**src/rtl/alu_pkg.sv**
```systemverilog
// Shared types for the serial adder, the ripple subtractor and the ALU wrapper:
// FSM state encoding, the NZCV flag bundle and the signed-overflow rule.
package alu_pkg;

    typedef enum logic [1:0] {
        IDLE = 2'd0,
        RUN  = 2'd1,
        DONE = 2'd2
    } add_state_t;

    typedef struct packed {
        logic n;
        logic z;
        logic c;
        logic v;
    } nzcv_t;

    // Two's-complement overflow: both operands share a sign that the result lacks.
    function automatic logic add_overflow(input logic a_msb, input logic b_msb,
                                          input logic s_msb);
        return (a_msb == b_msb) && (s_msb != a_msb);
    endfunction

endpackage

```
**src/rtl/fulladder.sv**
```systemverilog
// Single-bit full adder: the addition twin of the full-subtractor cell.
module fulladder (
    input  logic a,
    input  logic b,
    input  logic cin,
    output logic s,
    output logic cout
);

    assign s    = a ^ b ^ cin;
    assign cout = (a & b) | (cin & (a ^ b));

endmodule

```
**src/rtl/serial_add.sv**
```systemverilog
// Bit-serial two's-complement adder: one full-adder cell, LSB first, x+1 cycles
// from start to registered sum and NZCV flags.
//
// Handshake: start is accepted on any rising edge where the unit is not in RUN
// (IDLE or DONE); there is no backpressure, and start/a/b/cin are ignored while
// busy. done is a one-cycle pulse coinciding with the update of s/cout/NZCV.
module serial_add
    import alu_pkg::*;
#(
    parameter int x = 4
) (
    input  logic         clk,
    input  logic         rst_n,
    input  logic         start,
    input  logic [x-1:0] a,
    input  logic [x-1:0] b,
    input  logic         cin,
    output logic         busy,
    output logic         done,
    output logic [x-1:0] s,
    output logic         cout,
    output logic         N,
    output logic         Z,
    output logic         C,
    output logic         V,
    output logic [1:0]   state_dbg
);

    localparam int CW = $clog2(x);
    localparam logic [CW-1:0] LAST = CW'(x - 1);

    add_state_t    state;
    add_state_t    state_nx;
    logic [x-1:0]  a_sh;
    logic [x-1:0]  b_sh;
    logic [x-1:0]  sum_sh;
    logic          carry;
    logic [CW-1:0] cnt;
    logic          a_msb;
    logic          b_msb;
    logic          fa_s;
    logic          fa_c;
    logic          accept;
    nzcv_t         flags;

    fulladder u_fa (
        .a    (a_sh[0]),
        .b    (b_sh[0]),
        .cin  (carry),
        .s    (fa_s),
        .cout (fa_c)
    );

    assign accept = start && (state != RUN);

    always_ff @(posedge clk or negedge rst_n) begin
        if (!rst_n) state <= IDLE;
        else        state <= state_nx;
    end

    always_comb begin
        state_nx = state;
        case (state)
            IDLE:    if (start) state_nx = RUN;
            RUN:     if (cnt == LAST) state_nx = DONE;
            DONE:    state_nx = start ? RUN : IDLE;
            default: state_nx = IDLE;
        endcase
    end

    always_comb begin
        busy      = (state == RUN);
        state_dbg = state;
    end

    // Operand MSBs are kept aside because the shift registers drain to zero.
    always_ff @(posedge clk or negedge rst_n) begin
        if (!rst_n) begin
            a_sh   <= '0;
            b_sh   <= '0;
            sum_sh <= '0;
            carry  <= 1'b0;
            cnt    <= '0;
            a_msb  <= 1'b0;
            b_msb  <= 1'b0;
        end else if (accept) begin
            a_sh  <= a;
            b_sh  <= b;
            carry <= cin;
            cnt   <= '0;
            a_msb <= a[x-1];
            b_msb <= b[x-1];
        end else if (state == RUN) begin
            a_sh   <= a_sh >> 1;
            b_sh   <= b_sh >> 1;
            sum_sh <= {fa_s, sum_sh[x-1:1]};
            carry  <= fa_c;
            cnt    <= cnt + CW'(1);
        end
    end

    always_ff @(posedge clk or negedge rst_n) begin
        if (!rst_n) begin
            done  <= 1'b0;
            s     <= '0;
            cout  <= 1'b0;
            flags <= '0;
        end else begin
            done <= (state == DONE);
            if (state == DONE) begin
                s       <= sum_sh;
                cout    <= carry;
                flags.n <= sum_sh[x-1];
                flags.z <= (sum_sh == '0);
                flags.c <= carry;
                flags.v <= add_overflow(a_msb, b_msb, sum_sh[x-1]);
            end
        end
    end

    assign N = flags.n;
    assign Z = flags.z;
    assign C = flags.c;
    assign V = flags.v;

endmodule

```
**config.mk**
```make
export PLATFORM = ihp-sg13g2
export DESIGN_NAME = serial_add
export DESIGN_NICKNAME = d
export VERILOG_FILES = /design/src/rtl/alu_pkg.sv /design/src/rtl/fulladder.sv /design/src/rtl/serial_add.sv
export SDC_FILE = /design/constraint.sdc
export NUM_CORES = 1
export LEC_CHECK = 0
export ABC_AREA = 0
export BUFFER_PORTS_ARGS = -buffer_cell sg13g2_buf_2
export CAP_MARGIN = 20
export CELL_PAD_IN_SITES_DETAIL_PLACEMENT = 1
export CELL_PAD_IN_SITES_GLOBAL_PLACEMENT = 2
export CORE_UTILIZATION = 38
export DETAILED_ROUTE_END_ITERATION = 8
export PLACE_DENSITY_LB_ADDON = 0.1
export SLEW_MARGIN = 20
export SYNTH_ARGS = -nofsm -noshare
export SYNTH_HDL_FRONTEND = slang
export SYNTH_SLANG_ARGS = --single-unit
```
**constraint.sdc**
```tcl
create_clock -name clk -period 0.9 [get_ports clk]
set_clock_uncertainty 0.05 [all_clocks]
set_input_delay 0.18 -clock clk [delete_from_list [all_inputs] [get_ports clk]]
set_output_delay 0.18 -clock clk [all_outputs]
set_load 0.1 [all_outputs]
```
=== Word level (Yosys, flattened, before mapping) ===
Cells that the tools add are included.

* Memories: 0
* Latch bits: 0
* ROM bits: 0
* Register bits: 28
* Output and inout bits: 13
* Bits in writable memories: 0

* $add $sub $neg: 1
* Bitwise logic cells: 6
* Shift operators: 0
* Muxes and demuxes: 12
* Reductions and logical operators: 7
* Equality and inequality tests: 8
* $lt $le $gt $ge: 0
* Div/mod/pow operators: 0
* $mul: 0

{| class="wikitable"
|+ Operators by type and width
! kind !! count
|-
| $mux W4 || 4
|-
| $mux W2 || 4
|-
| $pmux W2 S3 || 1
|-
| $eq A2 B2 Y1 const B || 2
|-
| $logic_not A4 Y1 || 1
|-
| $ne A2 B1 Y1 const B || 2
|-
| $reduce_and A2 Y1 || 2
|-
| $mux W1 || 3
|-
| $add A2 B1 Y2 const B || 1
|-
| $and A1 B1 Y1 || 2
|-
| $eq A2 B1 Y1 const B || 1
|-
| $logic_and A1 B1 Y1 || 2
|-
| $logic_not A2 Y1 || 1
|-
| $ne A2 B2 Y1 const B || 1
|-
| $reduce_bool A2 Y1 || 1
|-
| $xor A1 B1 Y1 || 2
|-
| $eq A1 B1 Y1 || 1
|-
| $ne A1 B1 Y1 || 1
|-
| $not A1 Y1 || 1
|-
| $or A1 B1 Y1 || 1
|}

=== Longest topological paths before layout ===
Gate-level depths: netlist of run 1.

* Depth in word-level cells: 5
* Gate-level depth with buffers: 5
* Mapped depth without buffers: 3

=== Modules after synthesis ===
A second synthesis of run 1 with hierarchy kept.

* Cells, all modules: 104
* Area, all modules: 2182.7 um^2

{| class="wikitable"
|+ By module, submodules not included
! module !! cells each !! instances !! seq. area each (um^2) !! area an instance (um^2)
|-
| serial_add || 99 || 1 || 1322.7 || 2130.1
|-
| fulladder || 5 || 1 || 0.0 || 52.6
|}

=== Least setup slack after synthesis of run 1 ===
Ideal clock, no wire load.

* Path type: register to register
* Start point: register state[0] (netlist: state_dbg[0])
* End point: register a_sh[0]
* Data required time: 0.724 ns
* Data arrival time: 1.054 ns
* Stages on the path, launching flop included: 5
* Clock period less this slack: 1.230 ns
* Setup slack: -0.330 ns
* Cell sequence: dfrbpq_1 > nor2b_2 > buf_8 > buf_4 > o21ai_1

{| class="wikitable"
|+ RTL lines
! element !! line !! text
|-
| from (decl) || serial_add.sv:32 || <nowiki>add_state_t state;</nowiki>
|-
| from (signal assigned) || serial_add.sv:58 || <nowiki>else state <= state_nx;</nowiki>
|-
| $eq A2 B1 Y1 || -- ||
|-
| net busy || serial_add.sv:18 || <nowiki>output logic busy,</nowiki>
|-
| $reduce_bool A2 Y1 (no source line) || -- ||
|-
| to (signal assigned) || serial_add.sv:94 || <nowiki>a_sh <= a_sh >> 1;</nowiki>
|-
| to (decl) || serial_add.sv:34 || <nowiki>logic [x-1:0] a_sh;</nowiki>
|}

The timed path passes the listed nets, and every way through them passes these cells.
A chain may end at the register's enable or synchronous reset.

=== Worst setup path after layout of run 1 ===
* Start point: register state[0] (netlist: state_dbg[0])
* End point: output busy

* Cells in the longest elaborated chain, start to end: 1

{| class="wikitable"
|+ Ends and longest elaborated chain
! element !! line !! text
|-
| $eq A2 B1 Y1 || serial_add.sv:72 || <nowiki>busy = (state == RUN);</nowiki>
|-
| to (decl) || serial_add.sv:18 ||
|}

Every way passes these cells.

==> results of run 1 <==
## cells by family after synthesis
logic type	count (synthesis)	share of synthesized area [%]
AO/OA/AOI/OAI	22	9.330
AND/OR/NAND/NOR	26	10.40
multiplexers	16	13.21
XOR/XNOR	2	1.321
buffers and inverters	9	5.533
flip-flops	27	60.20
## critical path: cells and delay by family, from the launching register on
| family | cells | cell delay (ns) |
|---|---|---|
| and+or+nand+nor | 1 | 0.13 |
| DFF | 1 | 0.20 |
| buffers and inverters | 2 | 0.17 |
## through the flow
step,power [W],cells
2_1_floorplan,0.004464,102
3_3_place_gp,0.004803,131
3_5_place_dp,0.004848,131
4_1_cts,0.005469,141
5_1_grt,0.006020,142
6_report,0.005754,142
## how the worst max path moves through the flow
stage	from	to	slack, ns	depth (start not counted)
3_3_place_gp	state_dbg[0]	sum_sh[0]	0.08	3
5_1_grt	state_dbg[0]	busy	-0.1	3
2_1_floorplan	state_dbg[0]	b_msb	-0.11	4
4_1_cts	state_dbg[0]	busy	-0.04	3
3_5_place_dp	state_dbg[0]	b_sh[2]	0.04	4
6_report	state_dbg[0]	busy	-0.03	3
## placed cells by master, fill, tap and decap left out, types with 2 or more instances in the layout
| cell | n |
|---|---|
| inv_1 | 2 |
| nand2_1 | 8 |
| a21oi_1 | 11 |
| buf_16 | 3 |
| mux2_1 | 16 |
| o21ai_1 | 8 |
| buf_1 | 8 |
| nor2b_1 | 7 |
| nand2b_1 | 3 |
| dfrbpq_2 | 4 |
| buf_2 | 26 |
| nor2_1 | 2 |
| buf_4 | 5 |
| dfrbpq_1 | 23 |
| xnor2_1 | 2 |
| buf_8 | 5 |
## timing repair
item                                   in CTS  in global routing
setup endpoints to repair                   2                 25
pin swaps                                   0                  1
endpoints found under the hold margin       0                  0
resized for setup                           6                 11
setup buffers                               2                  1
## where the power goes
part	switching, W	internal (W)
logic	0.00141	0.00120
clock network	0.000260	0.000234
registers	0.000252	0.00239
## layout make-up
class | count | area (sq um)
Fill cell | 345 | 2685
Inverter | 1 | 5.443
Timing Repair Buffer | 40 | 533.4
Sequential cell | 27 | 1330
Multi-Input combinational cell | 66 | 765.7
Clock inverter | 1 | 5.443
Clock buffer | 7 | 87.09
## flip-flops by register name (all words and copies together) (netlist names)
register / flops
a_sh: 4
s: 4
C: 1
b_sh: 4
done: 1
cnt: 2
a_msb: 1
sum_sh: 4
carry: 1
state_dbg: 2
V: 1
b_msb: 1
Z: 1
## Yosys cell counts
cell type	number
buf_8	3
nor2b_2	1
nor2b_1	7
mux2_1	16
nand2_1	9
xnor2_1	2
dfrbpq_1	27
buf_2	1
and3_1	1
nor2_1	3
a21oi_1	12
buf_1	3
nor4_1	1
a22oi_1	1
nand2b_2	1
nand2b_1	3
a21o_1	1
buf_4	1
o21ai_1	8
inv_1	1
## layer usage
layer	track usage, %	routed length (um)
Metal2	11.36	1985
Metal3	6.517	1500
Metal4	0	26
Metal5	0	0
==> results_dict.tcl, run 1 <==
set metrics [dict create \
    ir_drop_mv 8.390 \
    min_period_ns 0.9273 \
    power_density_nw_per_um2 2110 \
    antenna_cells 0 \
    drc_errors 0 \
    ctsHoldBuffers 0 \
    whs_endpoint "b_sh[3]" \
    grt_usage_pct 4.315 \
    violations "negative setup slack" \
    die_h_um 111.0 \
    worst_setup_path_start_kind "flip-flop" \
    drv_fanout 0 \
    fmax_mhz 1078 \
    reg2reg_depth 5 \
    drtIter0Drc 38 \
    cts.path.max_buffers 2 \
    wl_um 3513 \
    clkLatencyLatePin_ns 0.20 \
    n_tap_cell 0 \
    max_slew_margin_pct 91.36 \
    worstPathArrival_ns 0.70 \
    wl_per_cell_um 24.74 \
    synthesis.instances 102 \
    clockRootBuffer "buf_4" \
    clock-sinks 27 \
    p_leak_nw 176.0 \
    pre_cts_ws_ns 0.04494 \
    timing.rr.start "state_dbg[0]" \
    r2r-end "a_msb" \
    synth_top_area_share_pct 60.20 \
    tightest_slew_ns 0.2167 \
    antenna_found_initial 0 \
    drv_slew 0 \
    drt_first_pass_iters 4 \
    grt_remaining_overflow 0 \
    rsz0062_at_grt "yes" \
    final_nets 153 \
    path_clk_slew_ns 0.05 \
    hold_viol_final 0 \
    critPathKind "reg -> out" \
    cpMaxStageDelayCell "dfrbpq_2" \
    grt_pass1_wl_um 5695 \
    hold_path_depth 3 \
    run_status "finished with violations" \
    syn_avg_cell_area_sq_um 21.54 \
    crit_path_max_incr_delay_ns 0.20 \
    worstPathCellList "nor2b_2 > buf_8 > buf_16" \
    syn2layout_area_growth_pct 24.11 \
    setup_viol 3 \
    cp.required_ns 0.67 \
    reg2reg_slack_ns -0.01 \
    synth_area_leaders "dfrbpq_1 60%, mux2_1 13%, a21oi_1 5.0%" \
    numCtsBuffers 5 \
    ios 25 \
    place_area_sq_um 2462 \
    grt_pass1_vias 896 \
    finish.utilization_pct 50.39 \
    h-tree-depth 2 \
    synth_seq_area_share_pct 60.20 \
    synth_top_area_cell "dfrbpq_1" \
    hold_path_class "in -> reg" \
    netlist_area_sq_um 2197 \
    crit_path_end_kind "output pin" \
    cp_max_fo 2 \
    ant_nets 0 \
    numPortBuffers 24 \
    syn_nets 114 \
    setup-tns-final_ns -0.04875 \
    cts_tree "built" \
    min_from "b[3]" \
    core_sq_um 5412 \
    yosysWarnings 1 \
    drive_gt1_share_pct 33.80 \
    die_area_sq_um 12330 \
    grt_max_degree 9 \
    dieWidth_um 111.0 \
    routed_via_density 5.585 \
    stdcell_area_sq_um 2727 \
    row_count 19 \
    setup_slack_ns -0.02734 \
    gp_congestion 0.4748 \
    ys_ff_latch 27 \
    fin_crit_sh_pct 103.0 \
    vias 793 \
    initial_core_util_pct 40.60 \
    ys_types 20 \
    hold_ws_ns 0.1160 \
    drv_cap 0 \
    dpl.hpwl_um 2736 \
]
No activity file was read; power rests on OpenSTA's default activity.
==> run 2: changes to the inputs <==
Settings changed: GPL_TIMING_DRIVEN from default to 0.
==> results_dict.tcl, run 2 (same netlist as run 1, synthesis figures left out) <==
set metrics [dict create \
    crit_path_end_kind "flip-flop" \
    pre_cts_ws_ns -0.4904 \
    drt_first_pass_iters 3 \
    dieWidth_um 111.0 \
    p_leak_nw 169.8 \
    numPortBuffers 24 \
    die_area_sq_um 12330 \
    grt_pass1_vias 991 \
    cp_num_buf_inv 3 \
    setup_viol 18 \
    wl_per_cell_um 27.38 \
    hold_path_class "in -> reg" \
    drc_errors 0 \
    reg2reg_slack_ns -0.09 \
    cts_tree "built" \
    tightest_slew_ns 0.2377 \
    crit_path_max_incr_delay_ns 0.19 \
    finish.utilization_pct 52.40 \
    antenna_cells 0 \
    run_status "finished with violations" \
    grt_max_degree 9 \
    dpl.hpwl_um 3027 \
    ios 25 \
    final_nets 164 \
    fin_crit_sh_pct 110.1 \
    hold_viol_final 0 \
    grt_usage_pct 4.986 \
    clockRootBuffer "buf_4" \
    gp_congestion 0.4839 \
    path_clk_slew_ns 0.05 \
    worstPathCellList "nor2b_2 > buf_8 > buf_4 > buf_2 > nand2b_2 > mux2_1" \
    drv_cap 0 \
    clkLatencyLatePin_ns 0.20 \
    reg2reg_depth 6 \
    crit_start "state_dbg[0]" \
    ant_nets 0 \
    wl_um 4161 \
    r2r-end "a_msb" \
    drv_fanout 0 \
    drive_gt1_share_pct 36.18 \
    n_tap_cell 0 \
    crit_family "buffers and inverters" \
    final_common_cell "buf_2" \
    power_density_nw_per_um2 2091 \
    worst_setup_path_start_kind "flip-flop" \
    hold_ws_ns 0.1246 \
    critPathKind "reg -> reg" \
    antenna_found_initial 0 \
    cp_max_fo 4 \
    rsz0062_at_grt "yes" \
    mostFrequentLayoutCells "27 x buf_2, 23 x dfrbpq_1, 16 x mux2_1" \
    path_depth 6 \
    core_sq_um 5412 \
    place_area_sq_um 2529 \
    die_h_um 111.0 \
    vias 877 \
    cp.required_ns 0.93 \
    numCtsBuffers 5 \
    routed_via_density 5.770 \
    violations "negative setup slack" \
    crit_end "a_msb" \
    clock-sinks 27 \
    timing.rr.start "state_dbg[0]" \
    stdcell_area_sq_um 2836 \
    grt_remaining_overflow 0 \
    grt_pass1_wl_um 6544 \
    hold_path_depth 3 \
    min_period_ns 0.9913 \
    cts.path.max_buffers 2 \
    drv_slew 0 \
    fmax_mhz 1009 \
    initial_core_util_pct 40.60 \
    h-tree-depth 2 \
    row_count 19 \
    worstPathArrival_ns 1.02 \
    max_slew_margin_pct 90.52 \
    cpMaxStageDelayCell "dfrbpq_2" \
    ir_drop_mv 9.875 \
    drtIter0Drc 21 \
    setup-tns-final_ns -0.8055 \
    setup_slack_ns -0.09125 \
    syn2layout_area_growth_pct 29.07 \
]
[run 2: cell count changes in the layout (fill, tap and decap cells not counted), moves of 4 or more]
cell and delta:
nand2_2 +4, nand2_1 -4, buf_1 +5, buf_4 +4
[run 2: per-layer routing]
layer	wire, um	global-route usage (%)	vias to the layer above
Metal1	-	-	469
Metal2	2384	12.50	408
Metal3	1777	8.007	0
Metal4	0	0	0
Metal5	0	0	-
[run 2: cell type report]
| cell class | instances | area [sq um] |
|---|---|---|
| clock inverters | 1 | 5.443 |
| fillers | 342 | 2576 |
| repair buffers | 44 | 502.6 |
| multi-input cells | 66 | 771.1 |
| flip-flops and latches | 27 | 1330 |
| inverters | 1 | 5.443 |
| plain buffers | 7 | 141.5 |
| clock buffers | 6 | 79.83 |
[run 2: power breakdown]
group          switching (W)  internal [W]
registers           0.000260       0.00239
clock network       0.000253      0.000221
logic                0.00151       0.00130
total                0.00202       0.00391
[run 2: how the worst min path moves through the flow]
stage                       start  endpoint  slack (ns)
after floorplan           a_sh[1]   a_sh[0]        0.21
after CTS                    a[3]   a_sh[3]        0.12
final                        a[3]   a_sh[3]        0.12
after global routing         a[3]   a_sh[3]        0.12
after global placement    b_sh[2]   b_sh[1]        0.22
after detailed placement  b_sh[2]   b_sh[1]        0.23
[run 2: stage by stage]
step	power [W]	instances
CTS	0.005922	152
global placement	0.004867	126
floorplan	0.004464	102
global route	0.006197	152
detailed placement	0.004958	137
finish	0.005931	152
[run 2: worst reg2reg max path: cells and delay by family, from the launching register on]
family / cells / stage delay (ns)
multiplexers: 1 / 0.15
AND/OR/NAND/NOR: 2 / 0.22
buffers and inverters: 3 / 0.27
flip-flops: 1 / 0.19
[run 2: what timing repair did]
item | 4_1_cts | 5_1_grt
resized for setup | 21 | 11
endpoints found under the setup margin | 25 | 24
setup buffers | 9 | 1
hold buffers | 0 | 0
pin swaps | 0 | 1
==> run 3: changes to the inputs <==
Settings changed: CTS_BUF_LIST from default to sg13g2_buf_16.
==> results_dict.tcl, run 3 (same netlist as run 1, synthesis figures left out) <==
set metrics [dict create \
    hold_path_class "in -> reg" \
    violations "negative setup slack" \
    setup-tns-final_ns -0.01999 \
    grt_remaining_overflow 0 \
    r2r-end "b_msb" \
    cp.required_ns 0.67 \
    gp_congestion 0.4839 \
    drive_gt1_share_pct 32.00 \
    total_power_w 0.006549 \
    grt_max_degree 9 \
    final_nets 162 \
    cts.path.max_buffers 2 \
    finish.utilization_pct 54.41 \
    place_area_sq_um 2529 \
    crit_path_end_kind "output pin" \
    ant_nets 0 \
    cp_max_fo 6 \
    clock-sinks 27 \
    stdcell_area_sq_um 2945 \
    numPortBuffers 24 \
    antenna_found_initial 0 \
    grt_pass1_wl_um 6544 \
    crit_start "state_dbg[0]" \
    path_clk_slew_ns 0.02 \
    fmax_mhz 1089 \
    wl_per_cell_um 27.79 \
    n_tap_cell 0 \
    ctsHoldBuffers 0 \
    antenna_cells 0 \
    h-tree-depth 2 \
    fin_crit_sh_pct 102.1 \
    vias 875 \
    core_sq_um 5412 \
    initial_core_util_pct 40.60 \
    routed_via_density 5.833 \
    drt_first_pass_iters 4 \
    reg2reg_depth 5 \
    drc_errors 0 \
    tightest_slew_ns 0.2394 \
    run_status "finished with violations" \
    power_density_nw_per_um2 2224 \
    max_slew_margin_pct 90.45 \
    setup_slack_ns -0.01864 \
    mostFrequentLayoutCells "28 x buf_2, 23 x dfrbpq_1, 16 x mux2_1" \
    crit_end "busy" \
    die_h_um 111.0 \
    numCtsBuffers 5 \
    wl_um 4169 \
    grt_pass1_vias 945 \
    final_common_cell "buf_2" \
    reg2reg_slack_ns 0 \
    timing.rr.start "state_dbg[0]" \
    drtIter0Drc 29 \
    worst_setup_path_start_kind "flip-flop" \
    dpl.hpwl_um 3027 \
    cts_tree "built" \
    syn2layout_area_growth_pct 34.02 \
    rsz0062_at_grt "yes" \
    hold_viol_final 0 \
    ir_drop_mv 6.287 \
    p_leak_nw 166.2 \
    clockRootBuffer "buf_16" \
    drv_cap 0 \
    n_fill_cell 340 \
    min_period_ns 0.9186 \
    dieWidth_um 111.0 \
    drv_fanout 0 \
    ios 25 \
    grt_usage_pct 4.961 \
    drv_slew 0 \
    row_count 19 \
    die_area_sq_um 12330 \
    clkLatencyLatePin_ns 0.14 \
    critPathKind "reg -> out" \
    worstPathArrival_ns 0.69 \
    setup_viol 2 \
]
==> run 3: metal layers <==
layer	up-vias	global-route usage, %	wire length [um]
Metal2	402	13.51	2449
Metal5	-	0	0
Metal1	466	-	-
Metal4	0	0	14
Metal3	7	7.160	1704
==> run 3: power by group <==
part / total, W / internal (W) / switching, W
Clock: 0.00116 / 0.000816 / 0.000344
Sequential: 0.00266 / 0.00240 / 0.000255
Combinational: 0.00273 / 0.00124 / 0.00149
Total: 0.00655 / 0.00446 / 0.00209
==> run 3: through the flow <==
step	hold slack (ns)	std cells	worst slack (ns)
2_1_floorplan	0.2105	102	-0.1120
6_report	0.1913	150	-0.01864
5_1_grt	0.1987	150	-0.05115
3_3_place_gp	0.2183	126	-0.03989
4_1_cts	0.1908	149	-0.09055
3_5_place_dp	0.2286	137	-0.4904
==> run 3: worst max-delay path: stages (launching register included) <==
cell	delay, ns
dfrbpq_2	0.18
nor2b_2	0.12
buf_8	0.10
buf_16	0.07
buf_16	0.08
==> run 3: worst min path at each step <==
| stage | end | slack, ns | startpoint | cells past startpoint |
|---|---|---|---|---|
| 2_1_floorplan | a_sh[0] | 0.21 | a_sh[1] | 2 |
| 3_3_place_gp | b_sh[1] | 0.22 | b_sh[2] | 2 |
| 3_5_place_dp | b_sh[1] | 0.23 | b_sh[2] | 2 |
| 4_1_cts | a_sh[3] | 0.19 | a[3] | 3 |
| 5_1_grt | a_sh[3] | 0.20 | a[3] | 3 |
| 6_report | a_sh[3] | 0.19 | a[3] | 3 |
==> run 3: area by class of cell <==
type	instances	area, sq um	share of cell area [%]
buffer	6	117.9	4.005
clock buffer	5	226.8	7.702
clock inverter	2	10.89	0.3697
inverter	1	5.443	0.1848
multi-input combinational	66	753.0	25.57
sequential	27	1330	45.16
timing repair buffer	43	500.8	17.01
==> run 3: repair_timing <==
| item | 4_1_cts | 5_1_grt |
|---|---|---|
| pin swaps | 0 | 0 |
| gates resized for setup | 16 | 9 |
| cloned | 0 | 0 |
| endpoints found under the setup margin | 23 | 20 |
| setup buffers | 6 | 3 |
